<file path="config.mk">
export PLATFORM = asap7
export DESIGN_NAME = noc_write_packer
export DESIGN_NICKNAME = d
export VERILOG_FILES = /design/src/rtl/noc_pkg.sv /design/src/rtl/noc_word_fifo.sv /design/src/rtl/noc_write_packer.sv
export SDC_FILE = /design/constraint.sdc
export NUM_CORES = 1
export LEC_CHECK = 0
export BUFFER_PORTS_ARGS = -buffer_cell BUFx4_ASAP7_75t_R
export CAP_MARGIN = 40
export CORE_MARGIN = 1
export CORE_UTILIZATION = 40
export CORNER = BC
export CTS_CLUSTER_DIAMETER = 25
export DETAILED_ROUTE_END_ITERATION = 8
export GPL_ROUTABILITY_DRIVEN = 0
export PLACE_DENSITY_LB_ADDON = 0.25
export SLEW_MARGIN = 20
export SYNTH_ARGS = -nofsm -noshare
export SYNTH_HDL_FRONTEND = slang
export SYNTH_SLANG_ARGS = --single-unit
</file>
<file path="constraint.sdc">
# times in ps, capacitances in fF
create_clock -name clk -period 1200 [get_ports clk]
set_input_delay 240 -clock clk [delete_from_list [all_inputs] [get_ports clk]]
set_output_delay 240 -clock clk [all_outputs]
set_load 0.5 [all_outputs]
</file>
<file path="src/rtl/noc_pkg.sv">
// Shared NoC definitions for the write ingress path: command/rc codes,
// response opcode, receive state encoding and header field decoders.
package noc_pkg;

    localparam logic [2:0] CMD_READ  = 3'b001;
    localparam logic [2:0] CMD_WRITE = 3'b010;
    localparam logic [2:0] CMD_MSG   = 3'b101;

    localparam logic [1:0] RC_OK    = 2'b00;
    localparam logic [1:0] RC_ABORT = 2'b01;
    localparam logic [1:0] RC_OVF   = 2'b10;

    localparam logic [5:0] RSP_OPCODE = 6'b000100;

    typedef enum logic [2:0] {
        RX_IDLE,
        RX_DEST,
        RX_SRC,
        RX_ADDR,
        RX_DATA,
        RX_SKIP
    } rx_state_t;

    function automatic logic [3:0] alen_bytes(input logic [1:0] f);
        return 4'd1 << f;
    endfunction

    function automatic logic [7:0] dlen_bytes(input logic [2:0] f);
        return 8'd1 << f;
    endfunction

endpackage

</file>
<file path="src/rtl/noc_word_fifo.sv">
// Small synchronous FIFO with show-ahead head; caller guarantees push only
// when not full (or popping) and pop only when not empty.
module noc_word_fifo #(
    parameter int WIDTH = 65,
    parameter int DEPTH = 4
) (
    input  logic             clk,
    input  logic             rst,
    input  logic             push,
    input  logic             pop,
    input  logic [WIDTH-1:0] wdata,
    output logic [WIDTH-1:0] rdata,
    output logic             full,
    output logic             empty
);

    localparam int AW = $clog2(DEPTH);

    logic [DEPTH-1:0][WIDTH-1:0] mem_q, mem_d;
    logic [AW:0]                 wp_q, wp_d, rp_q, rp_d;

    assign empty = (wp_q == rp_q);
    assign full  = (wp_q[AW] != rp_q[AW]) && (wp_q[AW-1:0] == rp_q[AW-1:0]);
    assign rdata = mem_q[rp_q[AW-1:0]];

    always_comb begin
        mem_d = mem_q;
        wp_d  = wp_q;
        rp_d  = rp_q;
        if (push) begin
            mem_d[wp_q[AW-1:0]] = wdata;
            wp_d = wp_q + 1'b1;
        end
        if (pop) rp_d = rp_q + 1'b1;
    end

    always_ff @(posedge clk or posedge rst) begin
        if (rst) begin
            mem_q <= '0;
            wp_q  <= '0;
            rp_q  <= '0;
        end else begin
            mem_q <= mem_d;
            wp_q  <= wp_d;
            rp_q  <= rp_d;
        end
    end

endmodule

</file>
<file path="src/rtl/noc_write_packer.sv">
// NoC write ingress: parses write commands, packs data bytes little-endian into
// words, buffers them and streams them out with block tagging; returns a response.
module noc_write_packer
    import noc_pkg::*;
#(
    parameter int WORD_W      = 64,
    parameter int BLOCK_BYTES = 200,
    parameter int FIFO_DEPTH  = 4
) (
    input  logic              clk,
    input  logic              rst,
    input  logic              noc_to_dev_ctl,
    input  logic [7:0]        noc_to_dev_data,
    output logic              noc_from_dev_ctl,
    output logic [7:0]        noc_from_dev_data,
    output logic              pushin,
    output logic              firstin,
    input  logic              stopin,
    output logic [WORD_W-1:0] din
);

    localparam int B  = WORD_W / 8;
    localparam int IW = $clog2(B);
    localparam int CW = $clog2(BLOCK_BYTES);

    rx_state_t         st_q, st_d;
    logic [3:0]        alen_q, alen_d, acnt_q, acnt_d;
    logic [7:0]        dlen_q, dlen_d, dcnt_q, dcnt_d;
    logic [7:0]        src_q, src_d, dest_q, dest_d;
    logic              ovf_q, ovf_d;
    logic [IW-1:0]     idx_q, idx_d;
    logic [CW-1:0]     blk_q, blk_d;
    logic [WORD_W-1:0] res_q, res_d;
    logic [2:0][7:0]   rsp_q, rsp_d;
    logic [1:0]        rleft_q, rleft_d;
    logic              fctl_q, fctl_d;
    logic [7:0]        fdata_q, fdata_d;
    logic              pushin_q, pushin_d, firstin_q, firstin_d;
    logic [WORD_W-1:0] din_q, din_d;

    logic              byte_in, word_done, word_first, rsp_go, abort, drop, bypass;
    logic [7:0]        rsp_len;
    logic [1:0]        rc;
    logic              fifo_push, fifo_pop, fifo_full, fifo_empty;
    logic [WORD_W:0]   fifo_rdata;

    always_comb begin
        st_d    = st_q;
        alen_d  = alen_q;
        acnt_d  = acnt_q;
        dlen_d  = dlen_q;
        dcnt_d  = dcnt_q;
        src_d   = src_q;
        dest_d  = dest_q;
        ovf_d   = ovf_q;
        idx_d   = idx_q;
        blk_d   = blk_q;
        res_d   = res_q;
        byte_in = 1'b0;
        rsp_go  = 1'b0;
        abort   = 1'b0;
        rsp_len = dcnt_q;

        // A header byte is always reparsed as a new command, even mid-command.
        if (noc_to_dev_ctl) begin
            abort  = (st_q == RX_DATA);
            rsp_go = abort;
            st_d   = (noc_to_dev_data[2:0] == CMD_WRITE) ? RX_DEST : RX_SKIP;
            alen_d = alen_bytes(noc_to_dev_data[7:6]);
            dlen_d = dlen_bytes(noc_to_dev_data[5:3]);
            acnt_d = '0;
            dcnt_d = '0;
            ovf_d  = 1'b0;
        end else begin
            case (st_q)
                RX_DEST: if (noc_to_dev_data == 8'h00) st_d = RX_SKIP;
                         else begin dest_d = noc_to_dev_data; st_d = RX_SRC; end
                RX_SRC:  if (noc_to_dev_data == 8'h00) st_d = RX_SKIP;
                         else begin src_d = noc_to_dev_data; st_d = RX_ADDR; end
                RX_ADDR: begin
                    acnt_d = acnt_q + 4'd1;
                    if (acnt_d == alen_q) st_d = RX_DATA;
                end
                RX_DATA: begin
                    byte_in = 1'b1;
                    dcnt_d  = dcnt_q + 8'd1;
                    if (dcnt_d == dlen_q) begin
                        rsp_go  = 1'b1;
                        rsp_len = dcnt_d;
                        st_d    = RX_IDLE;
                    end
                end
                default: ;
            endcase
        end

        word_done  = 1'b0;
        word_first = 1'b0;
        if (byte_in) begin
            res_d[8*int'(idx_q) +: 8] = noc_to_dev_data;
            blk_d = (blk_q == CW'(BLOCK_BYTES-1)) ? '0 : blk_q + 1'b1;
            if (idx_q == IW'(B-1)) begin
                word_done  = 1'b1;
                word_first = (blk_q == CW'(B-1));
                idx_d      = '0;
            end else begin
                idx_d = idx_q + 1'b1;
            end
        end

        // Output register loads only while not stalled; an empty FIFO lets a
        // freshly completed word go straight to the output.
        fifo_pop  = !stopin && !fifo_empty;
        bypass    = !stopin && fifo_empty && word_done;
        fifo_push = word_done && !bypass && (!fifo_full || fifo_pop);
        drop      = word_done && !bypass && fifo_full && !fifo_pop;
        if (drop) ovf_d = 1'b1;

        pushin_d  = pushin_q;
        firstin_d = firstin_q;
        din_d     = din_q;
        if (!stopin) begin
            pushin_d  = !fifo_empty || word_done;
            firstin_d = 1'b0;
            if (!fifo_empty) begin
                {firstin_d, din_d} = fifo_rdata;
            end else if (word_done) begin
                firstin_d = word_first;
                din_d     = res_d;
            end
        end

        rc      = abort ? RC_ABORT : ((ovf_q || drop) ? RC_OVF : RC_OK);
        fctl_d  = 1'b0;
        fdata_d = 8'h00;
        rsp_d   = rsp_q;
        rleft_d = rleft_q;
        if (rsp_go) begin
            fctl_d  = 1'b1;
            fdata_d = {rc, RSP_OPCODE};
            rsp_d   = {rsp_len, dest_q, src_q};
            rleft_d = 2'd3;
        end else if (rleft_q != 2'd0) begin
            fdata_d = rsp_q[0];
            rsp_d   = {8'h00, rsp_q[2:1]};
            rleft_d = rleft_q - 2'd1;
        end
    end

    always_ff @(posedge clk or posedge rst) begin
        if (rst) begin
            st_q      <= RX_IDLE;
            alen_q    <= '0;
            acnt_q    <= '0;
            dlen_q    <= '0;
            dcnt_q    <= '0;
            src_q     <= '0;
            dest_q    <= '0;
            ovf_q     <= 1'b0;
            idx_q     <= '0;
            blk_q     <= '0;
            res_q     <= '0;
            rsp_q     <= '0;
            rleft_q   <= '0;
            fctl_q    <= 1'b0;
            fdata_q   <= '0;
            pushin_q  <= 1'b0;
            firstin_q <= 1'b0;
            din_q     <= '0;
        end else begin
            st_q      <= st_d;
            alen_q    <= alen_d;
            acnt_q    <= acnt_d;
            dlen_q    <= dlen_d;
            dcnt_q    <= dcnt_d;
            src_q     <= src_d;
            dest_q    <= dest_d;
            ovf_q     <= ovf_d;
            idx_q     <= idx_d;
            blk_q     <= blk_d;
            res_q     <= res_d;
            rsp_q     <= rsp_d;
            rleft_q   <= rleft_d;
            fctl_q    <= fctl_d;
            fdata_q   <= fdata_d;
            pushin_q  <= pushin_d;
            firstin_q <= firstin_d;
            din_q     <= din_d;
        end
    end

    noc_word_fifo #(
        .WIDTH(WORD_W + 1),
        .DEPTH(FIFO_DEPTH)
    ) u_fifo (
        .clk   (clk),
        .rst   (rst),
        .push  (fifo_push),
        .pop   (fifo_pop),
        .wdata ({word_first, res_d}),
        .rdata (fifo_rdata),
        .full  (fifo_full),
        .empty (fifo_empty)
    );

    assign noc_from_dev_ctl  = fctl_q;
    assign noc_from_dev_data = fdata_q;
    assign pushin            = pushin_q;
    assign firstin           = firstin_q;
    assign din               = din_q;

endmodule
</file>
; Word-level counts from Yosys, hierarchy flattened
; Cells that the tools add are included.
[word_totals]
regBits = 486
in_bits = 12
output_inout_bits = 75
elab_cells = 136
[op_classes]
n_addsub = 8
n_lt_le_gt_ge = 3
eq_ne = 16
shift = 4
mux = 48
bitwise_logic = 3
n_reduce_logical = 28
[ops]
columns = cell, count
row1 = $bwmux W260, 1
row2 = $mux W64, 3
row3 = $bmux W65 S2, 1
row4 = $demux W65 S2, 1
row5 = $mux W65, 2
row6 = $bwmux W64, 1
row7 = $mux W8, 8
row8 = $shift A8 B33 Y64 const A, 1
row9 = $shiftx A8 B33 Y64, 1
row10 = $mux W24, 2
row11 = $neg A6 Y33, 1
row12 = $mux W3, 7
row13 = $add A8 B1 Y8 const B, 2
row14 = $mux W1, 15
row15 = $pmux W3 S4, 1
row16 = $reduce_bool A2 Y1, 5
row17 = $add A3 B1 Y3 const B, 3
row18 = $eq A3 B2 Y1 const B, 3
row19 = $logic_and A1 B1 Y1, 9
row20 = $reduce_and A3 Y1, 3
row21 = $eq A8 B3 Y1 const B, 1
row22 = $eq A8 B8 Y1, 1
row23 = $eq A8 B8 Y1 const B, 1
row24 = $logic_not A8 Y1, 1
row25 = other kinds (22), 36

; Longest topological paths before layout
; Gate-level depths: netlist of run 1.
[depth]
ltp_word = 13
mapped_depth = 12
ltp_nobuf = 7

; By module
; From an unflattened synthesis of run 1, not the netlist that was laid out.
[hier_totals]
hier_cells = 2600
hier_area_um2 = 372.198
[by_module_without_submodules]
columns = mod, n_inst, cells_per_inst, area_per_inst_um2, seq_area_each_um2
row1 = noc_word_fifo, 1, 1470, 208.552, 100.835
row2 = noc_write_packer, 1, 1130, 163.646, 83.398

; Least setup slack after synthesis of run 1
; Ideal clock, no wire load.
[synth_timing]
path_kind = input to register
startpoint = input port noc_to_dev_ctl
endpoint = register u_fifo.mem_q[100] (netlist name)
setup_time_ps = 14.7
t_arrival_ps = 439.3
t_required_ps = 1185.3
slack_ps = 746.0
cell_stages = 11
n_path_buf = 5
cell_sequence = BUFx3 -> OR5x1 -> BUFx3 -> AOI21x1 -> AND2x2 -> BUFx6f -> NAND2x2 -> BUFx6f -> BUFx4f -> NAND2x1 -> OA21x2
[synth_between]
elab_chain_len = 6
word_cells_on_any_way = 8
cone_classes = 4 x mux / 4 x reduce/logical
[synth_rtl]
columns = item, line_no
row1 = from (decl), noc_write_packer.sv:12  ; input logic noc_to_dev_ctl,
row2 = $mux W1 *, noc_write_packer.sv:65  ; if (noc_to_dev_ctl) begin
row3 = $mux W1, noc_write_packer.sv:99  ; if (byte_in) begin
row4 = $logic_and A1 B1 Y1, noc_write_packer.sv:114  ; bypass = !stopin && fifo_empty && word_done;
row5 = $logic_not A1 Y1, noc_write_packer.sv:115  ; fifo_push = word_done && !bypass && (!fifo_full || fifo_pop);
row6 = $logic_and A1 B1 Y1 (2 in a row), noc_write_packer.sv:115
row7 = to (signal assigned), noc_word_fifo.sv:43  ; mem_q <= mem_d;
row8 = to (decl), noc_word_fifo.sv:19  ; logic [DEPTH-1:0][WIDTH-1:0] mem_q, mem_d;
; Mark *: on every way between the ends. The rest lies on a longest branch, timed or not.
; A chain may end at the register's enable or synchronous reset.

; Worst setup path in the final report of run 1
[layout_timing]
startpoint = input port noc_to_dev_ctl
endpoint = register u_fifo.mem_q[68] (netlist name)
; Same word-level chain as after synthesis.

==> impl_metrics.toml, run 1 <==
[layout]
synthToLayoutAreaGrowth_pct = 10.2
fin_util_pct = 44.6
design_area_um2 = 396
antenna_cells = 0
drive_gt1_share_pct = 28.4
fill_cells = 4299
final_cell_count_no_fill = 3157
layout.nets = 2873

[clock_tree]
cts_tree = "built"
holdBufCountCts = 0
cts_setup_buffers = 0
cts-root-buf = "BUFx8"
cts_sinks = 486
cts_resized = 0
worstSkewPairLatency_ps = 75
path_clk_slew_ps = 13
cts_inserted_buffers = 27
htree_levels = 1
clk_path_buf_depth = 3

[placed_design]
io_buffer_count = 86
hpwl_um = 4510
placed_area_um2 = 385
place_inst = 3107

[worst_setup_path]
crit_path_start_kind = "input pin"
reg2reg_from = "st_q[1]"
r2r_setup_slack_ps = 735
end_kind = "register"
crit_fanout = 48
critical_path_class = "input pin to register"
r2r_cells = 8
critical_path_required_ps = 1257
crit_arrival_ps = 649
reg2reg_to = "u_fifo.mem_q[68]"

[synth]
syn-cell-area_um2 = 360
synth_area_leaders = "DFFASRHQNx1 51%, OA21x2 9.3%, NAND2x1 7.6%"
synth_largest_area_cell = "DFFASRHQNx1"
synth_top_area_share_pct = 51.2
seq_area_frac_synth_pct = 51.2
syn-instance-count = 2474
ys.flop_type = "DFFASRHQNx1"
synth_cell_type_count = 40
synth_warnings = 1
async_reset_ff_share_pct = 100
synth-adder-area-share_pct = 0
synthXorXnorAreaFrac_pct = 1.69
ys_ff_latch = 486
yosysMostFrequentCell = "DFFASRHQNx1"
synth.top_cells.by_count = "486 x DFFASRHQNx1, 326 x OA21x2, 313 x NAND2x1"
synth.avg_cell_area_um2 = 0.145
synth_comb_area_leader = "compound AO/OA/AOI/OAI gates"
synth_compound_area_share_pct = 20.3
synth-simple-area-share_pct = 18.2

[route]
wl_m2_um = 3000
wl_m4_um = 622
num_vias = 23300
antenna_left = 0
drt-pass1-iter-count = 4
dr.first_iter.drc_count = 556
wire_per_inst_um = 2.42
wl_m3_um = 3910
totalWireLength_um = 7640
drc_errors = 0
vias_per_cell = 7.39

[worst_hold_path]
min_path_type = "register to register"
worstHoldEndpoint = "noc_from_dev_data[0]"
hold_path_depth = 1
worstHoldStart = "rsp_q[0]"

[grt]
grt_max_degree = 112
grt_usage_pct = 8.77
grt-ovfl-total = 0
grt_pass1_vias = 21000
grt_pass1_wl_um = 11700

[die]
die_area_um2 = 1020
die_w_um = 32.0
pin_count = 87
dieHeight_um = 32.0
rows = 110
core_um2 = 889
start_util_pct = 40.5

[timing]
fmax_mhz = 1690
fin_crit_ps = 591
period_share_pct = 49.3
setup_tns_ps = 0
slew_viol_final = 0
finalSetupViolations = 0
hold_slack_ps = 38.2
finClkSkew_ps = 8.80
tightest_slew_ps = 209
timing.slew.headroom_pct = 34.7
rsz0062_at_grt = "false"
hold_violations = 0

[outcome]
outcome = "complete, no violations"

[pwr]
p_per_area_nw_per_um2 = 6820
ir_drop_mv = 2.61
p_leak_uw = 0.207

[job]
max_cap_violations = 0
worst max path at each step:
| stage | from | endpoint | slack, ps | cells past startpoint |
|---|---|---|---|---|
| after floorplan | rst | acnt_q[0] | 25 | 1 |
| after global placement | noc_to_dev_ctl | u_fifo.mem_q[69] | 557 | 8 |
| after detailed placement | noc_to_dev_ctl | u_fifo.mem_q[69] | 552 | 8 |
| after CTS | noc_to_dev_ctl | u_fifo.mem_q[126] | 627 | 8 |
| after global routing | noc_to_dev_ctl | u_fifo.mem_q[71] | 602 | 8 |
| final | noc_to_dev_ctl | u_fifo.mem_q[68] | 609 | 8 |
critical path, cell delays in order:
cell     delay [ps]
BUFx4            30
OR5x1            81
AOI21x1          49
AND2x2           39
NAND2x2          60
BUFx3            61
NAND2x1          22
OA21x2           18
metal layers:
layer	part of all wire [%]	track usage [%]	vias to the layer above
M1	-	-	8276
M2	39	21.8	13700
M3	51	18.7	1245
M4	8.1	1.16	102
M5	1.4	1.03	0
M6	0	0	0
M7	0	0	-
power by group:
group          leakage, uW  switching (uW)  internal, uW
Sequential          0.0572             119           828
Clock               0.0108             228           238
Combinational        0.139             596           693
Total                0.207             944          1760
registers in the layout, summed over array words and instances, names as in the netlist, 2 cells and up:
| signal | flops |
|---|---|
| rleft_q | 2 |
| src_q | 8 |
| idx_q | 3 |
| u_fifo.mem_q | 260 |
| dest_q | 8 |
| acnt_q | 4 |
| noc_from_dev_data | 8 |
| dcnt_q | 8 |
| rsp_q | 24 |
| din | 64 |
| blk_q | 8 |
| dlen_q | 8 |
| alen_q | 4 |
| res_q | 64 |
| u_fifo.rp_q | 3 |
| st_q | 3 |
| u_fifo.wp_q | 3 |
cell families after synthesis:
logic type                after synthesis
and+or+nand+nor                       734
AOI/OAI and AO/OA                     703
buffers and inverters                 512
DFF                                   486
xor gates and xnor gates               38
other                                   1
metrics by stage:
step                      worst slack (ps)  total power (uW)
final                                  609              2700
after global routing                   602              2790
after CTS                              627              2710
after detailed placement               552              2250
after global placement                 557              2200
after floorplan                       24.9              2080
cell type report:
class / instances / area, um^2 / share of cell area [%]
inverters: 267 / 11.7 / 2.96
tie cells: 486 / 21.3 / 5.37
repair buffers: 118 / 15.4 / 3.89
flip-flops and latches: 486 / 184 / 46.5
well taps: 276 / 8.05 / 2.03
clock buffers: 34 / 9.70 / 2.45
multi-input cells: 1475 / 144 / 36.5
clock inverters: 15 / 1.40 / 0.353
layout by cell type (no fill, tap or decap), types with 3 or more instances in the layout:
cell type / netlist / routed
BUFx3: 18 / 10
AO21x1: 192 / 192
AND4x1: 8 / 8
AND2x2: 49 / 49
NAND2x1: 313 / 312
XNOR2x2: 30 / 30
AO22x1: 5 / 5
BUFx4: 1 / 86
NOR3x1: 3 / 3
INVx1: 266 / 264
OR3x4: 5 / 5
OR2x2: 86 / 86
OAI22x1: 3 / 3
OA211x2: 133 / 133
OR3x1: 84 / 84
OA21x2: 326 / 326
OR4x1: 9 / 9
OR4x2: 4 / 4
XOR2x2: 8 / 8
BUFx12f: 0 / 4
NAND2x2: 2 / 3
BUFx16f: 0 / 36
NOR2x1: 133 / 133
INVx3: 0 / 4
BUFx6f: 11 / 6
BUFx8: 0 / 3
OAI21x1: 13 / 13
INVx4: 0 / 9
OR5x1: 3 / 3
TIEHIx1: 1 / 486
AO221x1: 4 / 4
AOI211x1: 15 / 15
AND3x1: 32 / 31
AO32x1: 7 / 7
BUFx12: 0 / 6
DFFASRHQNx1: 486 / 486
No activity file was read; power rests on OpenSTA's default activity.
==> run 2, diff against run 1 <==
==> constraint.sdc (replaced) <==
# times in ps, capacitances in fF
create_clock -name clk -period 550 [get_ports clk]
set_input_delay 110 -clock clk [delete_from_list [all_inputs] [get_ports clk]]
set_output_delay 110 -clock clk [all_outputs]
set_load 0.5 [all_outputs]
==> run 2 against run 1 <==
The flow now finishes with violations (slew limit); non-clock buffer count rose by 3; total power is 120% higher; hold slack better by 0.92 ps; sequential cell count unchanged; sequential share of layout area about the same; die area did not move; count of clock-buffer cells in the layout grew 7; critical endpoint is now u_fifo.mem_q[119].
==> impl_metrics.toml, run 2 (same netlist as run 1, synthesis figures left out) <==
[layout]
antenna_cells = 0
fin_util_pct = 44.6
layout_common_cells = "486 x DFFASRHQNx1, 486 x TIEHIx1, 326 x OA21x2"
drive_gt1_share_pct = 28.4
design_area_um2 = 396
layout.nets = 2875
largest_register_ff_count = 260
synthToLayoutAreaGrowth_pct = 10.1
top_register = "u_fifo.mem_q"

[worst_setup_path]
r2r_cells = 9
reg2reg_from = "idx_q[0]"
crit_path_start_kind = "register"
r2r_setup_slack_ps = 169
reg2reg_to = "u_fifo.mem_q[119]"
crit_arrival_ps = 439
end_kind = "register"
critical_path_required_ps = 607
critical_path_class = "register to register"
cp-startpoint = "idx_q[0]"
crit_path_end = "u_fifo.mem_q[119]"
crit_fanout = 41

[route]
drc_errors = 0
num_vias = 23400
wl_m4_um = 631
wl_m3_um = 3760
wl_m2_um = 3030
antenna_left = 0
dr.first_iter.drc_count = 610
totalWireLength_um = 7530
top_layer_used = "M5"
vias_per_cell = 7.39
drt-pass1-iter-count = 4
wire_per_inst_um = 2.38

[timing]
finClkSkew_ps = 8.19
fin_crit_ps = 381
period_share_pct = 69.4
fmax_mhz = 2620
timing.slew.headroom_pct = -4.11
fin_ws_ps = 169
tightest_slew_ps = 333
hold_violations = 0
finalSetupViolations = 0
rsz0062_at_grt = "false"
setup_tns_ps = 0
hold_slack_ps = 39.1
slew_viol_final = 50

[worst_hold_path]
worstHoldStart = "alen_q[0]"
min_path_type = "register to register"

[die]
rows = 110
die_area_um2 = 1020
pin_count = 87
core_um2 = 889
die_w_um = 32.0
dieHeight_um = 32.0
start_util_pct = 40.5

[grt]
grt_pass1_vias = 20800
grt_usage_pct = 8.62
grt_pass1_wl_um = 11600
grt_max_degree = 146
grt-ovfl-total = 0

[clock_tree]
cts-root-buf = "BUFx8"
worstSkewPairLatency_ps = 75
cts_sinks = 486
cts_inserted_buffers = 26
cts_resized = 0
cts_tree = "built"
clk_path_buf_depth = 3
holdBufCountCts = 0
path_clk_slew_ps = 15
htree_levels = 1
cts_setup_buffers = 0

[placed_design]
pre_cts_ws_ps = 107
hpwl_um = 4530
io_buffer_count = 86
placed_area_um2 = 384

[pwr]
p_leak_uw = 0.208
p_per_area_nw_per_um2 = 14800
ir_drop_mv = 5.35

[outcome]
outcome = "finished, violations left"
violations = "slew limit"

[job]
max_cap_violations = 0
-- run 2: cell count changes in the layout (fill, tap and decap cells not counted), sizes merged --
cell and delta:
BUF +10, INV -8
-- run 2: cell type report --
type,instances,area [um^2]
clock buffers,41,10.8
clock inverters,7,0.583
fillers,4306,492
inverters,267,11.8
multi-input cells,1475,144
flip-flops and latches,486,184
well taps,276,8.05
tie cells,486,21.3
repair buffers,121,14.8
-- run 2: worst min path at each step --
| stage | to | slack (ps) | depth (start not counted) |
|---|---|---|---|
| 6_report | alen_q[0] | 39 | 1 |
| 5_1_grt | alen_q[0] | 40 | 1 |
| 4_1_cts | noc_from_dev_data[4] | 39 | 1 |
| 3_5_place_dp | alen_q[0] | 39 | 1 |
| 3_3_place_gp | alen_q[0] | 39 | 1 |
| 2_1_floorplan | alen_q[0] | 37 | 1 |
-- run 2: power by group --
group | internal, uW | switching [uW]
sequential | 1810 | 259
combinational | 1480 | 1290
clock | 559 | 474
total | 3850 | 2030
-- run 2: per-stage QoR --
| stage | power (uW) | cells |
|---|---|---|
| after floorplan | 4490 | 2959 |
| after global placement | 4800 | 3103 |
| after detailed placement | 4860 | 3110 |
| after CTS | 5890 | 3158 |
| after global routing | 6070 | 3159 |
| final | 5870 | 3159 |
-- run 2: critical path, cell delays in order, from the launching register on --
cell and delay, ps:
DFFASRHQNx1 60, OR2x2 26, OR5x1 35, BUFx3 25
AOI21x1 33, AND2x2 36, NAND2x2 49, BUFx3 50
NAND2x1 15, OA21x2 17
-- run 2: layer usage --
layer  global-route usage (%)  vias up
M7                          0        -
M6                          0        0
M5                       1.00        0
M4                       1.15       99
M3                       17.9     1272
M2                       22.0    13700
M1                          -     8280
==> run 3, diff against run 2 <==
==> constraint.sdc (replaced) <==
# times in ps, capacitances in fF
create_clock -name clk -period 360 [get_ports clk]
set_input_delay 72 -clock clk [delete_from_list [all_inputs] [get_ports clk]]
set_output_delay 72 -clock clk [all_outputs]
set_load 0.5 [all_outputs]
==> run 3 against run 2 <==
The flow now finishes without violations; total power is 51% higher; worst setup slack worse by 130 ps; die area stayed put; critical path depth is 1 lower; utilization hardly changed; hold slack worse by 30 ps; via count is 0.78% higher; register-to-register slack worse by 130 ps; non-clock buffer count is 20 higher; sequential cell count stayed put; sequential power is 53% higher; sequential share of layout area hardly changed; critical path type unchanged; critical endpoint is now rsp_q[0]; largest power group unchanged; highest routed layer unchanged.
==> impl_metrics.toml, run 3 (same netlist as run 1, synthesis figures left out) <==
[outcome]
outcome = "complete, no violations"

[route]
antenna_left = 0
totalWireLength_um = 7670
vias_per_cell = 7.41
drc_errors = 0
wire_per_inst_um = 2.41
drt-pass1-iter-count = 4
dr.first_iter.drc_count = 554
num_vias = 23500

[clock_tree]
cts-root-buf = "BUFx8"
cts_tree = "built"
cts_sinks = 486
path_clk_slew_ps = 15
cts_resized = 0
cts_inserted_buffers = 27
htree_levels = 1
worstSkewPairLatency_ps = 77
clk_path_buf_depth = 3
cts_setup_buffers = 0
holdBufCountCts = 0

[pwr]
ir_drop_mv = 13.5
pwr-share-clk_pct = 17.1
swShare_pct = 35.3
p_leak_uw = 0.207
power_frac_seq_pct = 35.7
power_frac_comb_pct = 47.2
p_switching_uw = 3120
power.internal_uw = 5730
p_per_area_nw_per_um2 = 22400

[placed_design]
io_buffer_count = 86
place_inst = 3131
hpwl_um = 4530

[grt]
grt_usage_pct = 8.85
grt_pass1_wl_um = 11800
grt_max_degree = 261
grt_pass1_vias = 21200
grt-ovfl-total = 0

[die]
rows = 110
start_util_pct = 40.5
core_um2 = 889
dieHeight_um = 32.0
die_area_um2 = 1020
pin_count = 87
die_w_um = 32.0

[timing]
tightest_slew_ps = 226
hold_violations = 0
slew_viol_final = 0
rsz0062_at_grt = "false"
fin_crit_ps = 320
timing.slew.headroom_pct = 29.4
setup_tns_ps = 0
period_share_pct = 88.8
fmax_mhz = 3130
finalSetupViolations = 0
finClkSkew_ps = 8.94

[layout]
layout.nets = 2896
top_register = "u_fifo.mem_q"
drive_gt1_share_pct = 28.9
fill_cells = 4399
synthToLayoutAreaGrowth_pct = 10.1
largest_register_ff_count = 260
fin_util_pct = 44.6
layout_common_cells = "486 x DFFASRHQNx1, 486 x TIEHIx1, 326 x OA21x2"
antenna_cells = 0
final_cell_count_no_fill = 3179

[job]
max_cap_violations = 0

[worst_setup_path]
crit_path_start_kind = "register"
crit_arrival_ps = 380
end_kind = "register"
critical_path_class = "register to register"
critical_path_required_ps = 420
crit_fanout = 22

[worst_hold_path]
min_path_type = "input pin to asynchronous set/reset pin"
-- run 3: changes by cell type in the layout (fill, tap and decap cells not counted), sizes merged --
cell / delta
BUF: +13
INV: +7
-- run 3: layer usage --
| layer | GRT usage (%) | wire length [um] | vias up | part of all wire (%) |
|---|---|---|---|---|
| M7 | 0 | 0 | - | 0 |
| M3 | 18.6 | 3900 | 1253 | 51 |
| M1 | - | - | 8321 | - |
| M5 | 0.984 | 118 | 0 | 1.5 |
| M2 | 22.4 | 3040 | 13900 | 40 |
| M4 | 1.12 | 611 | 92 | 8.0 |
| M6 | 0 | 0 | 0 | 0 |
-- run 3: power by group through the flow --
stage	combinational (uW)	sequential, uW	clock (uW)
floorplan	3700	3150	0
global placement	4140	3210	0
detailed placement	4160	3210	0
CTS	4190	3170	1530
global route	4370	3200	1590
finish	4180	3160	1520
-- run 3: stage by stage --
| step | hold slack, ps | instance area [um^2] | power, uW | worst slack, ps |
|---|---|---|---|---|
| after floorplan | 37.4 | 381 | 6850 | 58.7 |
| after global placement | 38.8 | 385 | 7340 | 51.0 |
| after detailed placement | 38.7 | 385 | 7380 | 51.4 |
| after CTS | 3.55 | 396 | 8890 | 47.5 |
| after global routing | 5.81 | 396 | 9160 | 38.2 |
| final | 8.87 | 396 | 8860 | 40.2 |
-- run 3: worst paths after layout --
path,startpoint,to,slack [ps],cells past startpoint
setup / recovery,dcnt_q[0],rsp_q[0],40,8
hold / removal,rst,din[22],9,2
min in group clk,noc_to_dev_ctl,dcnt_q[6],12,2
setup reg to reg,dcnt_q[0],rsp_q[0],40,8
max in group asynchronous,rst,res_q[46],204,3
hold reg to reg,rsp_q[0],noc_from_dev_data[0],36,1
-- run 3: critical path, cell delays in order (launching register included) --
cell and delay, ps:
DFFASRHQNx1 63, OR5x1 52, OR3x1 31, AND4x1 18, OA211x2 28, OA21x2 46, BUFx3 32, AOI211x1 12
AO21x1 14
-- run 3: area by class of cell --
| type | count | area, um^2 | area share (%) |
|---|---|---|---|
| Sequential cell | 486 | 184 | 46.5 |
| Multi-Input combinational cell | 1475 | 144 | 36.5 |
| Tie cell | 486 | 21.3 | 5.37 |
| Timing Repair Buffer | 141 | 15.3 | 3.87 |
| Inverter | 267 | 11.8 | 2.99 |
| Clock buffer | 34 | 9.42 | 2.38 |
| Tap cell | 276 | 8.05 | 2.03 |
| Clock inverter | 14 | 1.27 | 0.320 |
